$ cat src/rtl/mem_bridge.sv
// mem_bridge
// ----------
// Memory-side stage in front of the multicycle decoder/controller. Turns one
// decoder memory request (fetch, load word/byte, store word/byte) into a
// single Avalon-MM style transaction with waitrequest. Stalls the decoder
// while the access is in flight. Owns the instruction register and the
// memory data register.
//
// Ports:
//   clk, rst_n          clock (rising edge), asynchronous active-low reset
//   req_*               decoder request: valid, write, addr, wdata, byte,
//                       signed (LB vs LBU), ir (load result goes to IR)
//   stall               to decoder; request accepted or bus access pending
//   instr, mdr          instruction register, extended load data register
//   err_misaligned      one-cycle pulse after a rejected misaligned word access
//   err_timeout         one-cycle pulse after an abandoned bus access
//   avm_*               Avalon-MM master (big-endian lanes, bit3 = [31:24])
//
// Parameters:
//   TIMEOUT_CYCLES      waitrequest cycles tolerated before giving up (1..65535)
//   IR_RESET            reset value of the instruction register

module mem_bridge #(
  parameter int unsigned TIMEOUT_CYCLES = 255,
  parameter logic [31:0] IR_RESET       = 32'h0000_0000
) (
  input  logic        clk,
  input  logic        rst_n,
  input  logic        req_valid,
  input  logic        req_write,
  input  logic [31:0] req_addr,
  input  logic [31:0] req_wdata,
  input  logic        req_byte,
  input  logic        req_signed,
  input  logic        req_ir,
  output logic        stall,
  output logic [31:0] instr,
  output logic [31:0] mdr,
  output logic        err_misaligned,
  output logic        err_timeout,
  output logic [31:0] avm_address,
  output logic        avm_read,
  output logic        avm_write,
  output logic [31:0] avm_writedata,
  output logic [3:0]  avm_byteenable,
  input  logic [31:0] avm_readdata,
  input  logic        avm_waitrequest
);

  typedef enum logic {IDLE, BUS} state_t;

  localparam logic [15:0] TO_LAST = 16'(TIMEOUT_CYCLES - 1);

  state_t      state_q;
  logic [29:0] addr_q;
  logic [1:0]  lane_q;
  logic        byte_q;
  logic        signed_q;
  logic        ir_q;
  logic        write_q;
  logic        read_q;
  logic        wr_q;
  logic [31:0] wdata_q;
  logic [3:0]  be_q;
  logic [15:0] cnt_q;
  logic [31:0] instr_q;
  logic [31:0] mdr_q;
  logic        err_mis_q;
  logic        err_to_q;

  logic        aligned_d;
  logic [3:0]  be_d;
  logic [31:0] wdata_d;
  logic [7:0]  load_byte_d;
  logic [31:0] load_ext_d;

  // Byte accesses may use any lane; word accesses must be word aligned.
  assign aligned_d = req_byte || (req_addr[1:0] == 2'b00);
  assign be_d      = req_byte ? (4'b1000 >> req_addr[1:0]) : 4'b1111;
  assign wdata_d   = req_byte ? {4{req_wdata[7:0]}} : req_wdata;

  // Big-endian lane select: address offset 0 lives in bits [31:24].
  always_comb begin
    load_byte_d = avm_readdata[7:0];
    case (lane_q)
      2'd0:    load_byte_d = avm_readdata[31:24];
      2'd1:    load_byte_d = avm_readdata[23:16];
      2'd2:    load_byte_d = avm_readdata[15:8];
      default: load_byte_d = avm_readdata[7:0];
    endcase
    load_ext_d = {{24{signed_q & load_byte_d[7]}}, load_byte_d};
  end

  // Combinational so the decoder freezes in the very cycle it asks.
  assign stall = ((state_q == IDLE) && req_valid && aligned_d) || (state_q == BUS);

  always_ff @(posedge clk or negedge rst_n) begin
    if (!rst_n) begin
      state_q   <= IDLE;
      addr_q    <= '0;
      lane_q    <= '0;
      byte_q    <= 1'b0;
      signed_q  <= 1'b0;
      ir_q      <= 1'b0;
      write_q   <= 1'b0;
      read_q    <= 1'b0;
      wr_q      <= 1'b0;
      wdata_q   <= '0;
      be_q      <= '0;
      cnt_q     <= '0;
      instr_q   <= IR_RESET;
      mdr_q     <= '0;
      err_mis_q <= 1'b0;
      err_to_q  <= 1'b0;
    end else begin
      err_mis_q <= 1'b0;
      err_to_q  <= 1'b0;
      case (state_q)
        IDLE: begin
          if (req_valid) begin
            if (aligned_d) begin
              state_q  <= BUS;
              addr_q   <= req_addr[31:2];
              lane_q   <= req_addr[1:0];
              byte_q   <= req_byte;
              signed_q <= req_signed;
              ir_q     <= req_ir;
              write_q  <= req_write;
              read_q   <= ~req_write;
              wr_q     <= req_write;
              wdata_q  <= wdata_d;
              be_q     <= be_d;
              cnt_q    <= '0;
            end else begin
              err_mis_q <= 1'b1;
            end
          end
        end
        BUS: begin
          if (!avm_waitrequest) begin
            // Completion takes priority over a coinciding timeout.
            state_q <= IDLE;
            read_q  <= 1'b0;
            wr_q    <= 1'b0;
            if (!write_q) begin
              if (ir_q)        instr_q <= avm_readdata;
              else if (byte_q) mdr_q   <= load_ext_d;
              else             mdr_q   <= avm_readdata;
            end
          end else if (cnt_q == TO_LAST) begin
            state_q  <= IDLE;
            read_q   <= 1'b0;
            wr_q     <= 1'b0;
            err_to_q <= 1'b1;
          end else begin
            cnt_q <= cnt_q + 16'd1;
          end
        end
        default: state_q <= IDLE;
      endcase
    end
  end

  assign instr          = instr_q;
  assign mdr            = mdr_q;
  assign err_misaligned = err_mis_q;
  assign err_timeout    = err_to_q;
  assign avm_address    = {addr_q, 2'b00};
  assign avm_read       = read_q;
  assign avm_write      = wr_q;
  assign avm_writedata  = wdata_q;
  assign avm_byteenable = be_q;

endmodule
$ cat config.mk
export PLATFORM = asap7
export DESIGN_NAME = mem_bridge
export DESIGN_NICKNAME = d
export VERILOG_FILES = /design/src/rtl/mem_bridge.sv
export SDC_FILE = /design/constraint.sdc
export NUM_CORES = 1
export LEC_CHECK = 0
export ABC_CLOCK_PERIOD_IN_PS = 190
export BUFFER_PORTS_ARGS = -buffer_cell BUFx2_ASAP7_75t_R
export CORE_UTILIZATION = 30
export CORNER = BC
export CTS_BUF_LIST = BUFx2_ASAP7_75t_R BUFx4_ASAP7_75t_R BUFx8_ASAP7_75t_R
export DETAILED_ROUTE_END_ITERATION = 8
export PLACE_DENSITY_LB_ADDON = 0.05
export RECOVER_POWER = 25
export REMOVE_ABC_BUFFERS = 1
export SETUP_SLACK_MARGIN = 5.0
export SYNTH_ARGS = -nofsm -noshare
export SYNTH_HDL_FRONTEND = slang
export SYNTH_SLANG_ARGS = --single-unit
$ cat constraint.sdc
# times in ps, capacitances in fF
create_clock -name clk -period 190 [get_ports clk]
set_input_delay 0 -clock clk [delete_from_list [all_inputs] [get_ports clk]]
set_output_delay 0 -clock clk [all_outputs]
set_load 1 [all_outputs]
### After elaboration in Yosys (flattened, before gate mapping)

Index checks and enable logic that the tools add are counted.

* output and inout port bits: 137
* bits of input ports: 104
* logic and storage cells: 71
* register bits after elaboration: 157

* reductions and logical operators: 11
* muxes and demuxes: 28
* shift operators: 1
* add/sub/neg operators: 1
* equality and inequality tests: 8
* bitwise operators: 6

Operators by type and width (number)
* two-way mux 16 bit: 4
* two-way mux 32 bit: 2
* case mux 16 bit (2 select lines): 1
* case mux 8 bit (3 select lines): 1
* adder 16 x 1 -> 16 bit, second input constant: 1
* equality test 16 x 8 -> 1 bit, second input constant: 1
* two-way mux 1 bit: 16
* AND reduction 4 bit: 3
* inequality test 2 bit, second input constant: 4
* case mux 1 bit (2 select lines): 3
* AND reduction 3 bit: 2
* NOT 1 bit: 5
* zero test 2 bit: 2
* two-way mux 4 bit: 1
* >> shifter 4 x 2 -> 4 bit, first input constant: 1
* inequality test 3 x 2 -> 1 bit, second input constant: 1
* equality test 2 x 1 -> 1 bit, second input constant: 1
* equality test 2 bit, second input constant: 1
* logical AND 1 bit: 2
* logical OR 1 bit: 2
* AND 1 bit: 1

### Longest topological paths before layout

Gate-level depths: netlist of run 1.

* depth in word-level cells: 5
* mapped depth: 8
* mapped depth without buffers: 5

### Worst setup path after synthesis of run 1

Ideal clock, no wire load.

* path kind: reg-to-reg
* from: register cnt_q[1]
* to: register cnt_q[15]
* required time: 174.7 ps
* library setup time: 15.3 ps
* clock period less this slack: 200.9 ps
* stages on the path, launching flop included: 6
* buffers on the path: 0
* data arrival time: 185.6 ps
* setup slack: -10.9 ps
* cells stage by stage: DFFASRHQNx1 OR4x1 OR3x1 OR4x1 OR3x1 OAI21x1

* longest elaborated chain between the ends: 4
* elaborated cells between the ends (all ways): 7
* those cells by class: add/sub (1); eq/ne (2); mux (3); reduce/logical (1)

Ends and longest elaborated chain
* from (decl): RTL line 65 `logic [15:0] cnt_q;`
* from (signal assigned): RTL line 156 `cnt_q <= cnt_q + 16'd1;`
* adder 16 x 1 -> 16 bit: RTL line 156
* two-way mux 16 bit: RTL line 150 `end else if (cnt_q == TO_LAST) begin`
* two-way mux 16 bit: RTL line 140 `if (!avm_waitrequest) begin`
* case mux 16 bit (2 select lines): RTL line 118 `case (state_q)`

Parallel ways exist; a longest one is shown, timed or not. The select of a mux whose other input is x is not followed.
A chain may end at the register's enable or synchronous reset.

### Worst setup path in the final report of run 1

* from: register cnt_q[6]
* to: register cnt_q[10]

Same word-level chain as after synthesis.

==> results by group, run 1 <==
Critical path
  – Worst setup EP type: flip-flop
  – Critical path's slowest cell: DFFASRHQNx1
  – CP bufs+invs: 0
  – Setup CP Type: reg2reg
  – CP cell instances: OR4x1 > OR5x1 > OAI21x1 > AND2x4 > AO32x1
  – Critical path's top delay family: simple AND/OR/NAND/NOR gates
  – Req. time, crit path: 235 ps
  – Critical Path AT: approximately 240 ps
  – R2r setup slk: -6 ps
  – Worst-case reg-to-reg path depth: 5
  – Critical path depth: 5
  – Max FO, Critical Path: 7
  – Max incr delay on CP: around 44 ps
  – CP Launch Type: flip-flop
  – Reg2Reg Capture Point: cnt_q[10]
  – FF-to-FF Start: cnt_q[6]

Layout
  – Area growth from synthesis to layout: 61.37%
  – Multi-input gate area: 41.67 um^2
  – Register Area: a little under 60 um^2
  – Nets@finish: 1780
  – Fillers: 2093
  – Diodes inserted: 0
  – Fraction of layout cells with a size suffix above 1: 0.5406

STA
  – Fmax: ~5100 MHz
  – Setup TNS: -44.37 ps
  – Setup ws final: -6.019 ps
  – Max-slew violations: 0
  – Final hold vios: 0
  – Hold WS: 3.892 ps
  – Clock Skew: 3.923 ps
  – RSZ-0062 raised after global routing: true
  – Headroom to the max-slew limit: 0.5638
  – Final min period: 196.0 ps
  – Final worst-path cycle share: 1.032
  – Worst slew pin tran: 139.6 ps
  – Setup violations, final: 16

Detailed routing
  – Via density: ~5.7
  – Number of routed nets with antenna violations: 0
  – Routed len/inst: 1.819 um
  – # DRC: 0
  – Detailed-router iteration count before antenna repair: 3
  – Vias post-DR: 10490
  – Final WL: ~3300 um
  – Starting DRC count in detailed routing: between 150 and 200
  – Routed M2 length: around 1300 um
  – DR WL M3: between 1500 and 2000 um
  – M4 wire length: 275 um

Die
  – Io pins: 241
  – Die area: 456.4 um^2
  – Area of the core: 370.6 um^2
  – Die Y: 21.36 um
  – Starting Density: 0.3036
  – DIE WIDTH: 21.36 um
  – Row count: 71

Global routing
  – Largest net degree at the start of global routing: 42
  – GRT Total Usage: 0.08561
  – Vias in the first global route: 9587
  – Grt ovf: 0
  – First-pass GRT wire length: slightly below 5000 um

Placement
  – Setup slack after placement: -3.919 ps
  – HPWL after DPL: 2254 um
  – IO buf count: 238
  – Placer Congestion: 0.5491

Power and ir drop
  – Total power: 5092 uW
  – Static leakage: between 0.09 and 0.1 uW
  – PD cells: 28050 nW/um^2
  – Peak VDD IR: 8899 uV

Logic synthesis
  – Synth Area per Inst: 0.1419 um^2
  – Ys async rst share: 1.000
  – Synth cell types: 32
  – Synth Flop Type: DFFASRHQNx1
  – Synth warn: 1
  – Sequential share of the synthesized area: 0.5290
  – Cells after synthesis: 793
  – Yosys reg bits: 157
  – Synth Cell Area: 112.5 um^2

Min path
  – Hold-critical path depth: 6
  – Hold Crit Class: in2reg
  – Hold EP: instr[23]
  – Min-delay src: avm_readdata[23]

CTS
  – CTS H-Tree Depth: 4
  – CTS Root Cell: BUFx4
  – Maximum clock path buffer count: 2
  – CTS tree: built
  – CTS Buf Count: 17
  – Worst-path clk slew: 17 ps
  – Worst skew pair latency: 60 ps
  – CTS Sinks: roughly 160

Run status
  – Status: complete, but fails checks
  – Failing checks: setup timing

Run
  – Max Cap Viol: 0
## cells in the final DEF (no fill, tap or decap), types with 2 or more instances in the layout
| master | Yosys | final |
|---|---|---|
| OR4x1 | 7 | 7 |
| AOI21x1 | 25 | 25 |
| DFFASRHQNx1 | 157 | 157 |
| BUFx8 | 0 | 17 |
| AO22x1 | 2 | 2 |
| AO221x1 | 6 | 6 |
| AND3x1 | 4 | 3 |
| INVx5 | 0 | 4 |
| OAI21x1 | 15 | 15 |
| INVx3 | 0 | 6 |
| OA22x2 | 7 | 7 |
| BUFx4f | 4 | 2 |
| NAND2x2 | 0 | 2 |
| AOI22x1 | 27 | 27 |
| AO21x1 | 94 | 94 |
| TIELOx1 | 1 | 2 |
| INVx4 | 1 | 3 |
| OAI22x1 | 2 | 2 |
| NOR2x1 | 40 | 40 |
| OA211x2 | 29 | 29 |
| TIEHIx1 | 1 | 157 |
| BUFx3 | 9 | 61 |
| BUFx2 | 29 | 676 |
| OR3x1 | 12 | 12 |
| NAND2x1 | 42 | 40 |
| AND2x2 | 56 | 48 |
| AO32x1 | 6 | 6 |
| BUFx6f | 4 | 12 |
| INVx1 | 179 | 179 |
| AND2x4 | 3 | 11 |
| INVx2 | 1 | 3 |
| OR2x2 | 6 | 6 |
| OA21x2 | 21 | 21 |
## cell type report
class / instances / share of cell area
sequential: 157 / 0.3278
timing repair buffer: 753 / 0.3144
multi-input combinational: 407 / 0.2295
inverter: 181 / 0.04393
tie: 159 / 0.03831
tap: 142 / 0.02281
clock buffer: 18 / 0.01695
clock inverter: 14 / 0.006265
## worst max path at each step
stage	slack [ps]	from	to
2_1_floorplan	-98	state_q	avm_read
6_report	-6	cnt_q[6]	cnt_q[10]
4_1_cts	-8	cnt_q[6]	cnt_q[10]
3_3_place_gp	-3	cnt_q[6]	cnt_q[7]
3_5_place_dp	-4	cnt_q[6]	cnt_q[10]
5_1_grt	-14	cnt_q[6]	cnt_q[10]
## routing by layer
metal | global-route usage | vias to the layer above
M5 | 0.02842 | 2
M3 | 0.1674 | 482
M2 | 0.1900 | 5741
M1 | - | 4129
M6 | 0 | 0
M7 | 0 | -
M4 | 0.03479 | 140
## cell usage after synthesis, types with 9 or more instances
library cell,instances,area share
AND2x2,56,0.044
AO21x1,94,0.073
AOI21x1,25,0.026
AOI22x1,27,0.035
BUFx2,29,0.019
BUFx3,9,0.0070
DFFASRHQNx1,157,0.53
INVx1,179,0.070
NAND2x1,42,0.033
NOR2x1,40,0.031
OA211x2,29,0.030
OA21x2,21,0.019
OAI21x1,15,0.016
OR3x1,12,0.0093
## worst min-delay path: cells and delay by family
family	cells	cell delay, ps
AO/OA/AOI/OAI	1	15
buffers and inverters	5	64
## logic make-up after synthesis
family / share of synthesized area
AND/OR/NAND/NOR: 0.1366
other: 0.0007776
AO/OA/AOI/OAI: 0.2276
buffers and inverters: 0.1060
flip-flops: 0.5290
## repair_timing
action                     CTS  global route
setup buffers                5             6
cloned                       0             1
hold buffers               280           157
gates resized for setup      5            26
setup endpoints to repair   19            60
hold endpoints to repair   305            73
pin swaps                   11            14
## sequential cells by signal, summed over array words and instances, names as in the netlist
register and flops:
avm_writedata 32, instr 32, mdr 32, addr_q 30, cnt_q 16, avm_byteenable 4
lane_q 2, avm_read 1, avm_write 1, byte_q 1, err_misaligned 1, err_timeout 1
ir_q 1, signed_q 1, state_q 1, write_q 1
## report_power, final
group / switching (uW) / leakage, uW / internal [uW] / total (uW)
combinational: 907 / 0.0711 / 1170 / 2080
sequential: 298 / 0.0183 / 1740 / 2040
clock: 512 / 0.00348 / 460 / 971
total: 1720 / 0.0928 / 3370 / 5090
## through the flow
stage | utilization | cell area, um^2 | std cells
after CTS | 0.4552 | 168.7 | 1667
after global placement | 0.3871 | 143.5 | 1350
after floorplan | - | 115.4 | 904
final | 0.4899 | 181.5 | 1831
after detailed placement | 0.3871 | 143.5 | 1350
after global routing | 0.4899 | 181.5 | 1831
Note: power is estimated with default switching activity, not from simulation.
==> run 2: changes to the inputs <==
Settings changed: REMOVE_ABC_BUFFERS 1 to not set, SLEW_MARGIN set to 30.
==> results by group, run 2 (synthesized netlist as in run 1, its figures left out) <==
Die
  – Starting Density: 0.3036 (unchanged)
  – Io pins: 241 (unchanged)
  – Die Y: 21.36 um (unchanged)
  – DIE WIDTH: 21.36 um (unchanged)
  – Row count: 71 (unchanged)
  – Die area: 456.4 um^2 (unchanged)
  – Area of the core: 370.6 um^2 (unchanged)

Critical path
  – Setup CP Type: reg2reg
  – Crit-path most repeated cell: OA21x2
  – Critical path depth: 6 (+1)
  – Critical path's slowest cell: DFFASRHQNx1
  – CP bufs+invs: 1 (+1)
  – Worst setup EP type: flip-flop
  – Max FO, Critical Path: 5 (-2)
  – Critical Path AT: 252 ps (+11 ps)
  – Req. time, crit path: 247 ps (+12 ps)
  – Max incr delay on CP: 44 ps (about the same)
  – CP Launch Type: flip-flop
  – CP cell instances: OR4x1 > OR5x1 > BUFx3 > OA21x2 > AO221x1 > OA21x2
  – Critical path's top delay family: simple AND/OR/NAND/NOR gates
  – Worst-case reg-to-reg path depth: 6 (+1)

Detailed routing
  – Top Layer Used: M5
  – Routed M2 length: 1413 um (+8.4%)
  – Routed len/inst: 1.918 um (+5.4%)
  – M4 wire length: 265 um (-3.6%)
  – DR WL M3: 1719 um (+6.3%)
  – Via density: 5.801 (+1.2%)
  – # DRC: 0 (unchanged)
  – Starting DRC count in detailed routing: 215 (+17%)
  – Number of routed nets with antenna violations: 0 (unchanged)
  – Vias post-DR: 10610 (+1.1%)
  – Final WL: 3508 um (+5.3%)
  – Detailed-router iteration count before antenna repair: 4 (+1)

Power and ir drop
  – Cell-internal power: 3538 uW (+4.8%)
  – Logic pwr share: 0.405 (-0.003)
  – Static leakage: 0.09498 uW (+2.3%)
  – Power share of the sequential group: 0.391 (-0.010)
  – Peak VDD IR: 7829 uV (-12%)
  – PD cells: 28590 nW/um^2 (+1.9%)
  – P_sw: 1678 uW (-2.2%)
  – Clk network pwr share: 0.204 (+0.013)
  – Switching share of power: 0.3218 (-0.01541)

STA
  – Headroom to the max-slew limit: 0.6406 (+0.07682)
  – Clock Skew: 4.648 ps (+0.7255 ps)
  – Final hold vios: 0 (unchanged)
  – Setup violations, final: 11 (-5)
  – Setup ws final: -5.534 ps (+0.4852 ps)
  – Hold WS: 2.615 ps (-1.277 ps)
  – Fmax: 5114 MHz (+0.25%)
  – RSZ-0062 raised after global routing: true
  – Final worst-path cycle share: 1.029 (-0.002554)
  – Max-slew violations: 0 (unchanged)
  – Worst slew pin tran: 115.0 ps (-24.58 ps)
  – Final min period: 195.5 ps (-0.4852 ps)

Layout
  – Fraction of layout cells with a size suffix above 1: 0.5412 (+0.0006408)
  – Finished layout cell area: 182.4 um^2 (+0.50%)
  – Commonest non-fill, non-tap cell in the layout: BUFx2
  – Nets@finish: 1778 (-0.11%)
  – Area growth from synthesis to layout: 62.17%
  – Fillers: 1985 (-5.2%)
  – Layout Utilization: 0.4923 (+0.002439)
  – Most frequent cells in the layout: 667 x BUFx2, 177 x INVx1, 157 x DFFASRHQNx1, 157 x TIEHIx1, 94 x AO21x1
  – Diodes inserted: 0 (unchanged)

Run status
  – Status: complete, but fails checks
  – Failing checks: setup timing

Global routing
  – Vias in the first global route: 9268 (-3.3%)
  – Largest net degree at the start of global routing: 34 (-19%)
  – First-pass GRT wire length: 5054 um (+2.3%)
  – GRT Total Usage: 0.08901 (+0.003401)
  – Grt ovf: 0 (unchanged)

Placement
  – HPWL after DPL: 2315 um (+2.7%)
  – Placed standard-cell area: 143.8 um^2 (+0.27%)
  – Placer Congestion: 0.5499 (+0.15%)
  – IO buf count: 238 (unchanged)

CTS
  – CTS tree: built
  – Worst skew pair latency: 60 ps (about the same)
  – Worst-path clk slew: 14 ps (-3 ps)
  – CTS Root Cell: BUFx4
  – CTS H-Tree Depth: 4 (unchanged)
  – Maximum clock path buffer count: 2 (unchanged)
  – CTS Buf Count: 17 (unchanged)
  – CTS Sinks: 157 (unchanged)

Min path
  – Hold-critical path depth: 7 (+1)
  – Hold Crit Class: in2reg

Run
  – Max Cap Viol: 0 (unchanged)
## run 2: cell types whose count changed in the layout (fill, tap and decap cells not counted), sizes merged
cell / change
OA21: +1
BUF: +6
INV: -9
## run 2: cell type report
| class | instances | area [um^2] | area share |
|---|---|---|---|
| clock buffer | 27 | 4.447 | 0.02437 |
| clock inverter | 5 | 0.3208 | 0.001758 |
| inverter | 181 | 8.019 | 0.04395 |
| multi-input combinational | 408 | 41.38 | 0.2268 |
| sequential | 157 | 59.52 | 0.3262 |
| tap | 142 | 4.141 | 0.02270 |
| tie | 159 | 6.955 | 0.03812 |
| timing repair buffer | 750 | 57.66 | 0.3161 |
## run 2: through the flow
step / std cells / TNS (ps) / total power (uW) / setup slack [ps]
floorplan: 950 / -16.44 / 3169 / -5.476
global placement: 1350 / -16.43 / 3926 / -2.807
detailed placement: 1350 / -10.61 / 3926 / -3.255
CTS: 1666 / -15.79 / 5155 / -4.185
global route: 1829 / -98.01 / 5422 / -9.007
finish: 1829 / -29.62 / 5216 / -5.534
## run 2: tightest hold or removal path, cell delays in order
cell and delay (ps):
BUFx2 11, BUFx2 12, BUFx2 12, INVx1 4, BUFx2 11, OA211x2 18
AOI21x1 5
## run 2: path summary, 6_finish.rpt
kind / slack, ps / start / endpoint
min reg2reg: 38 / mdr[19] / mdr[19]
max in group asynchronous: 127 / rst_n / cnt_q[12]
max reg2reg: -6 / cnt_q[6] / cnt_q[12]
min: 3 / req_wdata[17] / avm_writedata[17]
max: -6 / cnt_q[6] / cnt_q[12]
min in group asynchronous: 18 / rst_n / avm_byteenable[3]
## run 2: repair_timing
action	4_1_cts	5_1_grt
pin swaps	5	45
setup buffers	5	12
gates cloned	0	6
resized for setup	2	24
endpoints found under the hold margin	224	77
hold buffers	279	146
endpoints found under the setup margin	49	84
## run 2: power groups by stage
stage | registers [uW] | logic, uW | clock network, uW
6_report | 2040 | 2110 | 1060
5_1_grt | 2070 | 2240 | 1120
4_1_cts | 2040 | 2030 | 1080
3_5_place_dp | 2070 | 1860 | 0
3_3_place_gp | 2070 | 1860 | 0
2_1_floorplan | 2040 | 1130 | 0
## run 2: layer usage
metal | up-vias | track usage
M6 | 0 | 0
M5 | 0 | 0.02495
M4 | 136 | 0.02917
M3 | 528 | 0.1766
M2 | 5819 | 0.2052
M1 | 4127 | -
M7 | - | 0
==> run 3: changes to the inputs <==
Settings changed: PLACE_DENSITY set to 0.66, PLACE_DENSITY_LB_ADDON 0.05 to not set.
==> results by group, run 3 (synthesized netlist as in run 1, its figures left out) <==
Run status
  – Status: complete, but fails checks
  – Failing checks: setup timing

CTS
  – CTS H-Tree Depth: 4 (unchanged)
  – CTS Root Cell: BUFx4
  – CTS Sinks: 157 (unchanged)
  – Worst-path clk slew: 16 ps (+2 ps)
  – CTS tree: built
  – Maximum clock path buffer count: 2 (unchanged)
  – CTS Buf Count: 17 (unchanged)
  – Worst skew pair latency: 62 ps (+2 ps)

Detailed routing
  – DR WL M3: 1861 um (+8.3%)
  – Vias post-DR: 11000 (+3.6%)
  – # DRC: 0 (unchanged)
  – Starting DRC count in detailed routing: 240 (+12%)
  – M4 wire length: 428 um (+62%)
  – Via density: 6.075 (+4.7%)
  – Routed M2 length: 1202 um (-15%)
  – Routed len/inst: 2.012 um (+4.9%)
  – Final WL: 3642 um (+3.8%)
  – Detailed-router iteration count before antenna repair: 5 (+1)
  – Number of routed nets with antenna violations: 0 (unchanged)

Critical path
  – Worst setup EP type: flip-flop
  – Req. time, crit path: 235 ps (-11 ps)
  – R2r setup slk: -4 ps (about the same)
  – Worst-case reg-to-reg path depth: 5 (-1)
  – Critical Path AT: 240 ps (-12 ps)
  – CP Launch Type: flip-flop
  – Max FO, Critical Path: 7 (+2)
  – Reg2Reg Capture Point: cnt_q[13]
  – FF-to-FF Start: cnt_q[5]
  – Setup CP Type: reg2reg

Layout
  – Commonest non-fill, non-tap cell in the layout: BUFx2
  – Diodes inserted: 0 (unchanged)
  – Layout Utilization: 0.4847 (-0.007593)
  – Nets@finish: 1759 (-1.1%)
  – Area growth from synthesis to layout: 59.67%
  – Most frequent cells in the layout: 671 x BUFx2, 178 x INVx1, 157 x DFFASRHQNx1, 157 x TIEHIx1, 94 x AO21x1
  – Fraction of layout cells with a size suffix above 1: 0.5360 (-0.005226)

Min path
  – Hold-critical path depth: 6 (-1)
  – Min-delay src: avm_readdata[13]
  – Hold EP: instr[13]
  – Hold Crit Class: in2reg

STA
  – Fmax: 5147 MHz (+0.64%)
  – Worst slew pin tran: 137.0 ps (+21.97 ps)
  – Final hold vios: 0 (unchanged)
  – Clock Skew: 4.912 ps (+0.2642 ps)
  – Headroom to the max-slew limit: 0.5719 (-0.06867)
  – Max-slew violations: 0 (unchanged)
  – RSZ-0062 raised after global routing: true
  – Final worst-path cycle share: 1.023 (-0.006538)
  – Hold WS: 4.258 ps (+1.644 ps)
  – Final min period: 194.3 ps (-1.242 ps)
  – Setup ws final: -4.292 ps (+1.242 ps)
  – Setup violations, final: 15 (+4)

Placement
  – HPWL after DPL: 2203 um (-4.8%)
  – Setup slack after placement: -1.592 ps (+1.664 ps)
  – Placer Congestion: 0.5587 (+1.6%)
  – IO buf count: 238 (unchanged)

Die
  – Die area: 456.4 um^2 (unchanged)
  – Die Y: 21.36 um (unchanged)
  – Io pins: 241 (unchanged)
  – Starting Density: 0.3036 (unchanged)
  – Row count: 71 (unchanged)
  – DIE WIDTH: 21.36 um (unchanged)
  – Area of the core: 370.6 um^2 (unchanged)

Global routing
  – Grt ovf: 0 (unchanged)
  – Largest net degree at the start of global routing: 41 (+21%)
  – First-pass GRT wire length: 5082 um (+0.55%)
  – GRT Total Usage: 0.08815 (-0.0008629)
  – Vias in the first global route: 9668 (+4.3%)

Power and ir drop
  – Peak VDD IR: 8541 uV (+9.1%)
  – PD cells: 28380 nW/um^2 (-0.73%)
  – Static leakage: 0.09144 uW (-3.7%)

Run
  – Max Cap Viol: 0 (unchanged)
[run 3: timing repair]
item                                    CTS  global route
hold buffers                            278           149
cloned                                    0             2
resized for setup                         2             8
pin swaps                                 6             6
endpoints found under the setup margin   45            65
hold endpoints to repair                308            92
setup buffers                             5             4
[run 3: worst max-delay path by stage]
stage	end	from	slack (ps)
final	cnt_q[13]	cnt_q[5]	-4
after global routing	cnt_q[13]	cnt_q[5]	-8
after CTS	cnt_q[13]	cnt_q[5]	-4
after detailed placement	cnt_q[10]	cnt_q[6]	-2
after global placement	cnt_q[5]	cnt_q[6]	2
after floorplan	cnt_q[15]	cnt_q[0]	-5
[run 3: power by group]
part           internal (uW)  switching [uW]  leakage (uW)
logic                   1140             941        0.0698
registers               1740             310        0.0183
clock network            449             512       0.00341
total                   3330            1760        0.0914
[run 3: final cells by class]
cell class / count / area (um^2)
tie cells: 159 / 6.955
clock inverters: 13 / 1.312
repair buffers: 731 / 55.33
inverters: 181 / 7.990
clock buffers: 19 / 3.047
flip-flops and latches: 157 / 59.52
well taps: 142 / 4.141
multi-input cells: 408 / 41.33
fillers: 1673 / 191.0
[run 3: stage by stage]
stage | total power, uW | TNS [ps] | cells | instance area [um^2]
after floorplan | 3169 | -16.44 | 950 | 119.9
after global placement | 3888 | 0 | 1340 | 143.0
after detailed placement | 3902 | -7.420 | 1340 | 143.0
after CTS | 5000 | -20.53 | 1655 | 168.2
after global routing | 5276 | -100.2 | 1810 | 179.6
final | 5098 | -34.25 | 1810 | 179.6
[run 3: critical path: stages, from the launching register on]
cell and delay (ps):
DFFASRHQNx1 44, OR4x1 31, OR5x1 37, OAI21x1 23, AND2x4 23, AO32x1 18
[run 3: routing by layer]
metal | share of wire | GRT usage
M2 | 0.33 | 0.1923
M3 | 0.51 | 0.1795
M4 | 0.12 | 0.03087
M5 | 0.040 | 0.02851
M6 | 0 | 0
M7 | 0.00055 | 0
